File: src/rtl/cla_seq_pkg.sv
// Shared types and sizing helpers for the chunked CLA sequencer.
package cla_seq_pkg;
  localparam int NBIT_DEF   = 7;
  localparam int NCHUNK_DEF = 4;

  typedef enum logic [1:0] {IDLE, RUN, DONE} state_t;

  function automatic int cla_w(input int nbit, input int nchunk);
    return nbit * nchunk;
  endfunction

  function automatic int idx_w(input int nchunk);
    return (nchunk < 2) ? 1 : $clog2(nchunk);
  endfunction
endpackage

File: src/rtl/cla_seq_chunk_buf.sv
// Operand/sum chunk storage: latches operands, muxes the active chunk to the
// slice and writes the slice sum back. CLA_SEQ_SUB_EN adds subtract support.
module cla_seq_chunk_buf
  import cla_seq_pkg::*;
#(
  parameter int NBIT   = NBIT_DEF,
  parameter int NCHUNK = NCHUNK_DEF,
  parameter int IW     = idx_w(NCHUNK)
) (
  input  logic                   clk,
  input  logic                   rst,
  input  logic                   load,
  input  logic                   run,
  input  logic [IW-1:0]          idx,
  input  logic [NBIT*NCHUNK-1:0] in_a,
  input  logic [NBIT*NCHUNK-1:0] in_b,
  input  logic                   in_cin,
`ifdef CLA_SEQ_SUB_EN
  input  logic                   in_sub,
`endif
  input  logic [NBIT-1:0]        add_s,
  output logic [NBIT-1:0]        add_a,
  output logic [NBIT-1:0]        add_b,
  output logic                   cin_q,
  output logic [NBIT*NCHUNK-1:0] sum
);
  logic [NCHUNK-1:0][NBIT-1:0] a_reg, b_reg, s_reg;
  logic                        cin_reg;

  // Subtraction is folded in at load time: b is stored inverted and the
  // initial carry forced, so the run datapath is identical for both ops.
  always_ff @(posedge clk) begin
    if (rst) begin
      a_reg   <= '0;
      b_reg   <= '0;
      cin_reg <= 1'b0;
    end else if (load) begin
      a_reg   <= in_a;
`ifdef CLA_SEQ_SUB_EN
      b_reg   <= in_sub ? ~in_b : in_b;
      cin_reg <= in_sub ? 1'b1 : in_cin;
`else
      b_reg   <= in_b;
      cin_reg <= in_cin;
`endif
    end
  end

  for (genvar k = 0; k < NCHUNK; k++) begin : g_wb
    always_ff @(posedge clk) begin
      if (rst)                          s_reg[k] <= '0;
      else if (run && idx == IW'(k))    s_reg[k] <= add_s;
    end
  end

  assign add_a = run ? a_reg[idx] : '0;
  assign add_b = run ? b_reg[idx] : '0;
  assign cin_q = cin_reg;
  assign sum   = s_reg;
endmodule

File: src/rtl/cla_chunk_sequencer.sv
// Sequences a W-bit add through one external NBIT-bit CLA slice, LSB chunk
// first, with valid/ready on both sides. Optional macro: CLA_SEQ_SUB_EN.
module cla_chunk_sequencer
  import cla_seq_pkg::*;
#(
  parameter int NBIT   = NBIT_DEF,
  parameter int NCHUNK = NCHUNK_DEF
) (
  input  logic                   clk,
  input  logic                   rst,
  input  logic                   in_valid,
  output logic                   in_ready,
  input  logic [NBIT*NCHUNK-1:0] in_a,
  input  logic [NBIT*NCHUNK-1:0] in_b,
  input  logic                   in_cin,
`ifdef CLA_SEQ_SUB_EN
  input  logic                   in_sub,
`endif
  output logic [NBIT-1:0]        add_a,
  output logic [NBIT-1:0]        add_b,
  output logic                   add_c,
  input  logic [NBIT-1:0]        add_s,
  input  logic                   add_co,
  output logic                   out_valid,
  input  logic                   out_ready,
  output logic [NBIT*NCHUNK-1:0] out_sum,
  output logic                   out_cout,
  output logic                   busy
);
  localparam int W  = cla_w(NBIT, NCHUNK);
  localparam int IW = idx_w(NCHUNK);
  localparam logic [IW-1:0] LAST = IW'(NCHUNK - 1);

  state_t        state;
  logic [IW-1:0] idx;
  logic          carry_reg;
  logic          cin_q;
  logic          load, run;
  logic [W-1:0]  sum;

  assign load = (state == IDLE) && in_valid;
  assign run  = (state == RUN);

  cla_seq_chunk_buf #(.NBIT(NBIT), .NCHUNK(NCHUNK), .IW(IW)) u_buf (
    .clk    (clk),
    .rst    (rst),
    .load   (load),
    .run    (run),
    .idx    (idx),
    .in_a   (in_a),
    .in_b   (in_b),
    .in_cin (in_cin),
`ifdef CLA_SEQ_SUB_EN
    .in_sub (in_sub),
`endif
    .add_s  (add_s),
    .add_a  (add_a),
    .add_b  (add_b),
    .cin_q  (cin_q),
    .sum    (sum)
  );

  assign add_c    = run ? ((idx == '0) ? cin_q : carry_reg) : 1'b0;
  assign out_sum  = sum;
  assign out_cout = carry_reg;

  always_ff @(posedge clk) begin
    if (rst) begin
      state     <= IDLE;
      idx       <= '0;
      carry_reg <= 1'b0;
      in_ready  <= 1'b1;
      out_valid <= 1'b0;
      busy      <= 1'b0;
    end else begin
      case (state)
        IDLE: if (in_valid) begin
          state    <= RUN;
          idx      <= '0;
          in_ready <= 1'b0;
          busy     <= 1'b1;
        end
        RUN: begin
          carry_reg <= add_co;
          if (idx == LAST) begin
            state     <= DONE;
            out_valid <= 1'b1;
          end else begin
            idx <= idx + IW'(1);
          end
        end
        DONE: if (out_ready) begin
          state     <= IDLE;
          idx       <= '0;
          out_valid <= 1'b0;
          busy      <= 1'b0;
          in_ready  <= 1'b1;
        end
        default: begin
          state     <= IDLE;
          idx       <= '0;
          out_valid <= 1'b0;
          busy      <= 1'b0;
          in_ready  <= 1'b1;
        end
      endcase
    end
  end
endmodule
File: config.mk
export PLATFORM = asap7
export DESIGN_NAME = cla_chunk_sequencer
export DESIGN_NICKNAME = d
export VERILOG_FILES = /design/src/rtl/cla_seq_pkg.sv /design/src/rtl/cla_seq_chunk_buf.sv /design/src/rtl/cla_chunk_sequencer.sv
export SDC_FILE = /design/constraint.sdc
export NUM_CORES = 1
export LEC_CHECK = 0
export BUFFER_PORTS_ARGS = -buffer_cell BUFx3_ASAP7_75t_R
export CORE_AREA = 1 1 15.2 15.4
export CORNER = WC
export DETAILED_ROUTE_END_ITERATION = 6
export DIE_AREA = 0 0 16.2 16.4
export PLACE_DENSITY_LB_ADDON = 0.15
export SYNTH_ARGS = -nofsm -noshare
export SYNTH_HDL_FRONTEND = slang
export SYNTH_HIERARCHICAL = 1
export SYNTH_MINIMUM_KEEP_SIZE = 0
export SYNTH_SLANG_ARGS = --single-unit
File: constraint.sdc
# times in ps, capacitances in fF
create_clock -name clk -period 494 [get_ports clk]
set_clock_uncertainty 10 [all_clocks]
set_input_delay 24.7 -clock clk [delete_from_list [all_inputs] [get_ports clk]]
set_output_delay 24.7 -clock clk [all_outputs]
set_load 1 [all_outputs]
==> out/metrics.cfg, run 1 <==
[outcome]
status = completed

[floorplan]
dieArea_um2 = 266
rows = 53
core_region_area_um2 = 202
die_h_um = 16.4
start_util_pct = 34.2
die-width_um = 16.2
ios = 116

[worst_setup_path]
worstPathMaxFanout = 19
end_kind = output pin
startpoint_type = register
critPathKind = reg -> out
rr_endpoint = u_buf/b_reg[25]
worst_ep_arrival_time_ps = 440
reg2regPathDepth = 7
cp.required_ps = 459
r2r-start = state[0]
reg2reg_setup_slack_ps = 45

[clock_network]
cts_made_buffers = 9
cts_sinks = 93
cts-htree-levels = 3
root_buffer = BUFx4
clk_path_buf_depth = 2
path_clk_slew_ps = 43
clk_latency_ps = 96
cts_tree = built

[power]
seqPwrFrac_pct = 47.0
p_per_area_nw_per_um2 = 4940
p_sw_uw = 110
pwr-share-clk_pct = 32.0
power_uw = 421
power.leakage_nw = 1100
comb_power_share_pct = 21.0
swShare_pct = 26.1
irDropWorstVdd_v = 0.00172
p_int_uw = 310

[timing]
slew_headroom_pct = 44.3
setup_viol = 0
worst_pin_slew_ps = 178
hold_violations = 0
slew_violations = 0
finalCriticalPeriod_ps = 475
max_freq_ghz = 2.11
whs_ps = 3.06
fin_ws_ps = 19.4
fin_crit_sh_pct = 96.1

[logic_synthesis]
syn-instance-count = 534
ys_top_cells_by_area = DFFHQNx1, NAND2x1, OA211x2
syn_nets = 603
yosysUniqueCellTypes = 27
synth_top_area_cell = DFFHQNx1
ys_ff_latch = 93
yosysSeqAreaShare_pct = 39.2
yosys_warnings = 33
synthesis.area_um2 = 69.2
synth_area_per_cell_um2 = 0.130
yosysTopAreaCellShare_pct = 39.2

[routing]
vias = 5062
final_antenna_net_count = 0
drc = 0
wl_per_cell_um = 1.80
dr.pass1.iters = 4
vias_per_cell = 6.25
dr.first_iter.drc_count = 125
wl_um = 1460

[placed_design]
dp_hpwl_um = 969
gp_congestion = 0.522
pre_cts_ws_ps = 91.8
portBuffers = 115

[finish]
final_nets = 768
area_growth_pct = 23.2
final_cell_mix = BUFx2, NAND2x1, BUFx3, DFFHQNx1, OA211x2
antennaDiodeCount = 0
fill_cells = 1080
drive_gt1_share_pct = 57.0
layout_commonest_cell = BUFx2

[global_routing]
grt_overflow = 0
grt_pass1_wl_um = 2270
grt_max_degree = 60
global_route.usage.total_pct = 6.64
grt_pass1_vias = 4856

[min_path]
min-delay-start = rst
min_path_cells = 4
hold_class = in -> reg
hold_end = state[1]

[run]
cap_viol_max_count = 0

[through the flow]
step	setup TNS (ps)	instance area, µm²	std cells	util (%)
final	0	85.3	810	42.2
after floorplan	0	69.2	534	-
after global placement	0	72.1	650	35.6
after detailed placement	0	72.1	650	35.6
after global routing	-2.42	85.3	810	42.2
after CTS	0	84.5	801	41.7
[layout make-up]
| type | instances | area (µm²) | share of cell area [%] |
|---|---|---|---|
| clock buffers | 13 | 2.11 | 2.48 |
| clock inverters | 3 | 0.335 | 0.393 |
| inverters | 45 | 2.11 | 2.48 |
| multi-input cells | 281 | 28.9 | 33.9 |
| flip-flops and latches | 93 | 27.1 | 31.8 |
| well taps | 106 | 3.09 | 3.62 |
| repair buffers | 269 | 21.6 | 25.4 |
[worst max-delay path: stages (launching register included)]
cell and delay [ps]:
DFFHQNx1 87, BUFx2 46, AND2x4 52, AND2x6 56
AO33x2 65, BUFx3 30
[timing repair]
item / 4_1_cts / 5_1_grt
setup buffers: 1 / 4
pin swaps: 0 / 1
gates cloned: 0 / 2
hold endpoints to repair: 93 / 6
hold buffers: 134 / 3
gates resized for setup: 3 / 2
setup endpoints to repair: 14 / 14
[synth_stat cells]
cell,n
AND2x2,2
AND2x4,2
AND3x1,3
AND4x2,1
AND5x1,7
AO21x1,8
AO33x2,14
AOI21x1,1
BUFx12f,2
BUFx2,63
BUFx3,19
BUFx4f,2
BUFx6f,31
DFFHQNx1,93
INVx1,41
INVx2,1
INVx3,3
NAND2x1,124
NAND2x2,1
NAND3x2,1
NOR2x1,8
NOR2x2,1
OA211x2,81
OA21x2,6
OAI21x1,1
OR3x1,10
OR4x1,8
[cell families after synthesis]
logic type,synth area share (%)
compound gates,18.8
buf+inv,19.6
flops,39.2
simple gates,22.4
[power groups by stage]
stage	registers (mW)	clock network, mW	logic, mW
2_1_floorplan	0.205	0	0.0691
3_3_place_gp	0.206	0	0.0725
3_5_place_dp	0.206	0	0.0726
4_1_cts	0.198	0.137	0.0872
5_1_grt	0.199	0.143	0.0932
6_report	0.198	0.135	0.0883
[worst max-delay path by stage]
stage / startpoint / to / slack, ps
4_1_cts: idx[0] / add_b[5] / 0.7
6_report: state[1] / add_b[1] / 19
3_5_place_dp: idx[1] / u_buf/sum[17] / 92
2_1_floorplan: state[1] / u_buf/a_reg[21] / 99
3_3_place_gp: state[0] / add_b[6] / 94
5_1_grt: state[1] / add_b[1] / -1
[routing by layer]
metal	wire (µm)	global-route usage [%]	part of all wire [%]
M2	621	15.3	43
M3	653	12.1	45
M4	114	2.51	7.8
M5	71	2.73	4.9
M6	0	0	0
M7	0	0	0
(Power assumes the default switching activity.)
==> inputs of run 2 (changes only) <==
--- a/config.mk
+++ b/config.mk
@@ -6,6 +6,8 @@
 export NUM_CORES = 1
 export LEC_CHECK = 0
 export BUFFER_PORTS_ARGS = -buffer_cell BUFx3_ASAP7_75t_R
+export CELL_PAD_IN_SITES_DETAIL_PLACEMENT = 0
+export CELL_PAD_IN_SITES_GLOBAL_PLACEMENT = 2
 export CORE_AREA = 1 1 15.2 15.4
 export CORNER = WC
 export DETAILED_ROUTE_END_ITERATION = 6
==> run 2 against run 1 <==
- final area fell by 2.2%
- sequential power barely moved
- combinational power fell by 2%
- global-route usage rose by 0.21 points
- first-iteration DRC count fell by 7.2%
- largest cell class unchanged
- worst hold slack improved by 4.2 ps
- setup slack got worse by 0.46 ps
- largest power group unchanged
- routed wire length rose by 0.55%
- non-clock buffer count fell by 6
- final cell count fell by 1.2%
- sequential share of layout area rose by 0.70 points
- total power fell by 10%
==> out/metrics.cfg, run 2 (synthesis results as in run 1) <==
[outcome]
status = completed

[min_path]
hold_class = in -> reg

[clock_network]
cts_tree = built
clk_latency_ps = 94
clk_path_buf_depth = 2
cts_made_buffers = 9
root_buffer = BUFx4
cts-htree-levels = 3
cts_sinks = 93
path_clk_slew_ps = 40

[worst_setup_path]
startpoint_type = register
cp.required_ps = 459
critPathKind = reg -> out
worstPathMaxFanout = 17
end_kind = output pin
worst_ep_arrival_time_ps = 440

[power]
p_per_area_nw_per_um2 = 4530
power.leakage_nw = 1060
comb_power_share_pct = 23.0
seqPwrFrac_pct = 52.5
irDropWorstVdd_v = 0.00135
pwr-share-clk_pct = 24.5
p_sw_uw = 102
p_int_uw = 275
swShare_pct = 26.9

[finish]
layout_commonest_cell = BUFx2
antennaDiodeCount = 0
fin_cells = 800
area_growth_pct = 20.6
final_cell_mix = BUFx2, NAND2x1, BUFx3, DFFHQNx1, OA211x2
final_nets = 760
drive_gt1_share_pct = 56.3

[placed_design]
gp_congestion = 0.518
dp_cells = 645
dp_hpwl_um = 975
portBuffers = 115

[floorplan]
die_h_um = 16.4
dieArea_um2 = 266
core_region_area_um2 = 202
rows = 53
ios = 116
start_util_pct = 34.2
die-width_um = 16.2

[run]
cap_viol_max_count = 0

[timing]
fin_crit_sh_pct = 96.2
setup_tns_ps = 0
rsz0062_at_grt = no
slew_headroom_pct = 45.8
setup_viol = 0
slew_violations = 0
max_freq_ghz = 2.10
finalCriticalPeriod_ps = 475
hold_violations = 0
worst_pin_slew_ps = 173

[routing]
drc = 0
dr.pass1.iters = 3
vias_per_cell = 6.17
wl_um = 1470
dr_wl_m4_um = 92
vias = 4937
dr.first_iter.drc_count = 116
final_antenna_net_count = 0
wl_m2_um = 646
wl_per_cell_um = 1.84
wl_m3_um = 663

[global_routing]
grt_pass1_vias = 4892
global_route.usage.total_pct = 6.85
grt_max_degree = 59
grt_pass1_wl_um = 2330
grt_overflow = 0

-- run 2: cell types whose count changed in the layout (fill, tap and decap cells not counted), sizes merged --
cell,before,now
INV,48,46
BUF,282,276
AND2,6,4
-- run 2: area by class of cell --
type,instances,area [µm²]
multi-input cells,279,28.6
inverters,45,2.14
repair buffers,263,21.1
flip-flops and latches,93,27.1
clock inverters,1,0.0729
well taps,106,3.09
clock buffers,13,1.34
fillers,1070,119
-- run 2: critical path: stages (launching register included) --
cell,delay (ps)
DFFHQNx1,98
INVx1,33
AND2x6,55
AND2x6,54
AO33x2,69
BUFx3,31
-- run 2: repair_timing --
item	CTS	global route
hold endpoints to repair	92	7
pin swaps	0	0
hold buffers	134	4
resized for setup	2	5
setup buffers	1	2
setup endpoints to repair	14	14
-- run 2: metrics by stage --
stage	setup WS (ps)	area, µm²	utilization [%]	power [mW]	hold slack (ps)
5_1_grt	0.202	83.5	41.2	0.392	0.102
3_3_place_gp	90.1	71.6	35.4	0.278	59.4
3_5_place_dp	84.2	71.6	35.4	0.278	59.1
2_1_floorplan	98.7	69.2	-	0.274	6.02
6_report	18.9	83.5	41.2	0.378	7.25
4_1_cts	4.70	82.9	41.0	0.381	-13.5
-- run 2: metal layers --
layer  global-route usage (%)  part of all wire (%)  up-vias
M1                          -                     -     2042
M2                       15.9                    44     2610
M3                       13.0                    45      209
M4                       2.02                   6.3       76
M5                       2.67                   4.4        0
M6                          0                     0        0
M7                          0                     0        -
-- run 2: path summary, 6_finish.rpt --
check / start / slack (ps) / endpoint / depth (start not counted)
setup / recovery: state[0] / 19 / add_a[1] / 5
hold / removal: add_s[0] / 7 / u_buf/sum[7] / 4
setup reg to reg: state[0] / 63 / u_buf/a_reg[24] / 6
hold reg to reg: in_ready / 69 / in_ready / 1
-- run 2: power by group through the flow --
stage	sequential, mW	clock (mW)	combinational [mW]
after floorplan	0.205	0	0.0691
after global placement	0.206	0	0.0721
after detailed placement	0.206	0	0.0723
after CTS	0.199	0.0954	0.0866
after global routing	0.199	0.100	0.0919
final	0.199	0.0927	0.0868
==> inputs of run 3 (changes only) <==
--- a/config.mk
+++ b/config.mk
@@ -8,10 +8,10 @@
 export BUFFER_PORTS_ARGS = -buffer_cell BUFx3_ASAP7_75t_R
 export CELL_PAD_IN_SITES_DETAIL_PLACEMENT = 0
 export CELL_PAD_IN_SITES_GLOBAL_PLACEMENT = 2
-export CORE_AREA = 1 1 15.2 15.4
+export CORE_AREA = 1 1 15.9 16.1
 export CORNER = WC
 export DETAILED_ROUTE_END_ITERATION = 6
-export DIE_AREA = 0 0 16.2 16.4
+export DIE_AREA = 0 0 16.9 17.1
 export PLACE_DENSITY_LB_ADDON = 0.15
 export SYNTH_ARGS = -nofsm -noshare
 export SYNTH_HDL_FRONTEND = slang
==> constraint.sdc (replaced) <==
# times in ps, capacitances in fF
create_clock -name clk -period 396 [get_ports clk]
set_clock_uncertainty 10 [all_clocks]
set_input_delay 19.8 -clock clk [delete_from_list [all_inputs] [get_ports clk]]
set_output_delay 19.8 -clock clk [all_outputs]
set_load 1 [all_outputs]
==> run 3 against run 2 <==
- the flow now finishes with violations (negative setup slack)
- worst hold slack better by 0.87 ps
- critical path depth unchanged
- total power grew 33%
- non-clock buffer count grew 31
- die area up 8.8%
- final cell count increased by 4.9%
- register-to-register slack worse by 52 ps
- via count increased by 5.5%
- combinational power is 38% higher
- clock-buffer cell count rose by 1
- setup slack got worse by 49 ps
- largest cell class unchanged
- largest power group unchanged
==> out/metrics.cfg, run 3 (synthesis results as in run 1) <==
[outcome]
status = finished with violations
violations = negative setup slack

[finish]
area_growth_pct = 27.2
layout_commonest_cell = BUFx2
fin_cells = 839
final_nets = 793
ff_latch_area_um2 = 27.1
antennaDiodeCount = 0
final_cell_mix = BUFx2, NAND2x1, BUFx3, DFFHQNx1, OA211x2
drive_gt1_share_pct = 59.4
fill_cells = 1157
fin_area_um2 = 88.1
multi_input_area_um2 = 29.1

[timing]
setup_tns_ps = -362
fin_crit_sh_pct = 108
fin_ws_ps = -30.2
hold_violations = 0
finalCriticalPeriod_ps = 426
max_freq_ghz = 2.35
worst_pin_slew_ps = 113
setup_viol = 14
slew_headroom_pct = 64.7
slew_violations = 0
rsz0062_at_grt = yes

[floorplan]
die-width_um = 16.9
core_region_area_um2 = 221
die_h_um = 17.1
start_util_pct = 31.4
dieArea_um2 = 289
rows = 55
ios = 116

[worst_setup_path]
rr_endpoint = u_buf/sum[27]
worstPathMaxFanout = 30
cp.required_ps = 366
r2r-start = state[0]
end_kind = output pin
worst_ep_arrival_time_ps = 396
reg2reg_setup_slack_ps = 11
critPathKind = reg -> out
startpoint_type = register
reg2regPathDepth = 7

[global_routing]
grt_pass1_wl_um = 2490
grt_pass1_vias = 5034
grt_overflow = 0
global_route.usage.total_pct = 6.78
grt_max_degree = 31

[min_path]
hold_end = out_valid
min_path_cells = 5
hold_class = in -> reg
min-delay-start = out_ready

[routing]
dr_wl_m4_um = 122
vias = 5208
wl_m3_um = 737
dr.first_iter.drc_count = 102
dr.pass1.iters = 4
final_antenna_net_count = 0
wl_um = 1620
wl_per_cell_um = 1.93
vias_per_cell = 6.21
wl_m2_um = 687
drc = 0

[clock_network]
cts_made_buffers = 9
clk_path_buf_depth = 2
cts_tree = built
root_buffer = BUFx4
cts_sinks = 93
path_clk_slew_ps = 40
clk_latency_ps = 94
cts-htree-levels = 3

[placed_design]
place_area_um2 = 73.2
gp_congestion = 0.525
dp_hpwl_um = 1070
portBuffers = 115
dp_cells = 662

[power]
p_per_area_nw_per_um2 = 5700
power.leakage_nw = 1160
irDropWorstVdd_v = 0.00163

[run]
cap_viol_max_count = 0

## run 3: cell count changes in the layout (fill, tap and decap cells not counted), moves of 2 or more
cell | before | now
BUFx10 | 0 | 6
AND2x4 | 1 | 3
BUFx6f | 2 | 8
INVx1 | 40 | 37
BUFx12f | 0 | 2
NAND2x1 | 124 | 121
BUFx4f | 3 | 1
BUFx2 | 143 | 164
INVx2 | 1 | 3
NAND2x2 | 1 | 4
## run 3: critical path, cell delays in order (launching register included)
cell	delay, ps
DFFHQNx1	97
INVx3	32
BUFx10	50
NAND2x1	18
AO33x2	63
BUFx3	31
## run 3: worst max path at each step
| stage | startpoint | to | slack (ps) | depth (start not counted) |
|---|---|---|---|---|
| floorplan | state[1] | u_buf/a_reg[21] | 0.7 | 8 |
| global placement | state[0] | u_buf/sum[9] | 33 | 6 |
| detailed placement | state[0] | u_buf/sum[9] | 24 | 6 |
| CTS | state[0] | add_b[2] | -32 | 5 |
| global route | idx[0] | add_b[1] | -47 | 5 |
| finish | idx[0] | add_b[2] | -30 | 5 |
## run 3: power by group
| group | internal (mW) | total [mW] | switching, mW |
|---|---|---|---|
| combinational | 0.0695 | 0.120 | 0.0497 |
| sequential | 0.236 | 0.248 | 0.0110 |
| clock | 0.0623 | 0.134 | 0.0717 |
| total | 0.368 | 0.502 | 0.132 |
## run 3: cell type report
class,count,share of cell area (%)
Clock buffer,14,1.90
Clock inverter,2,0.166
Tap cell,110,3.64
Timing Repair Buffer,294,27.9
Multi-Input combinational cell,281,33.1
Sequential cell,93,30.8
Inverter,45,2.53
## run 3: repair_timing
item                                   4_1_cts  5_1_grt
gates cloned                                 2        0
pin swaps                                    6        0
endpoints found under the hold margin       91       14
hold buffers                               135       14
setup buffers                                7        4
setup endpoints to repair                   15       49
resized for setup                           26        8
## run 3: per-layer routing
layer | global-route usage, % | vias up | share of wire, %
M3 | 12.7 | 258 | 46
M4 | 2.28 | 70 | 7.5
M6 | 0 | 0 | 0
M1 | - | 2111 | -
M2 | 15.7 | 2769 | 43
M7 | 0 | - | 0
M5 | 2.55 | 0 | 4.3
## run 3: stage by stage
stage,setup WS (ps),util (%),power [mW],hold WS (ps)
after global placement,32.9,33.2,0.351,56.1
final,-30.2,39.9,0.502,8.13
after detailed placement,23.7,33.2,0.351,56.1
after global routing,-46.5,39.9,0.520,0.728
after CTS,-31.6,39.2,0.503,1.58
after floorplan,0.724,-,0.342,1.12
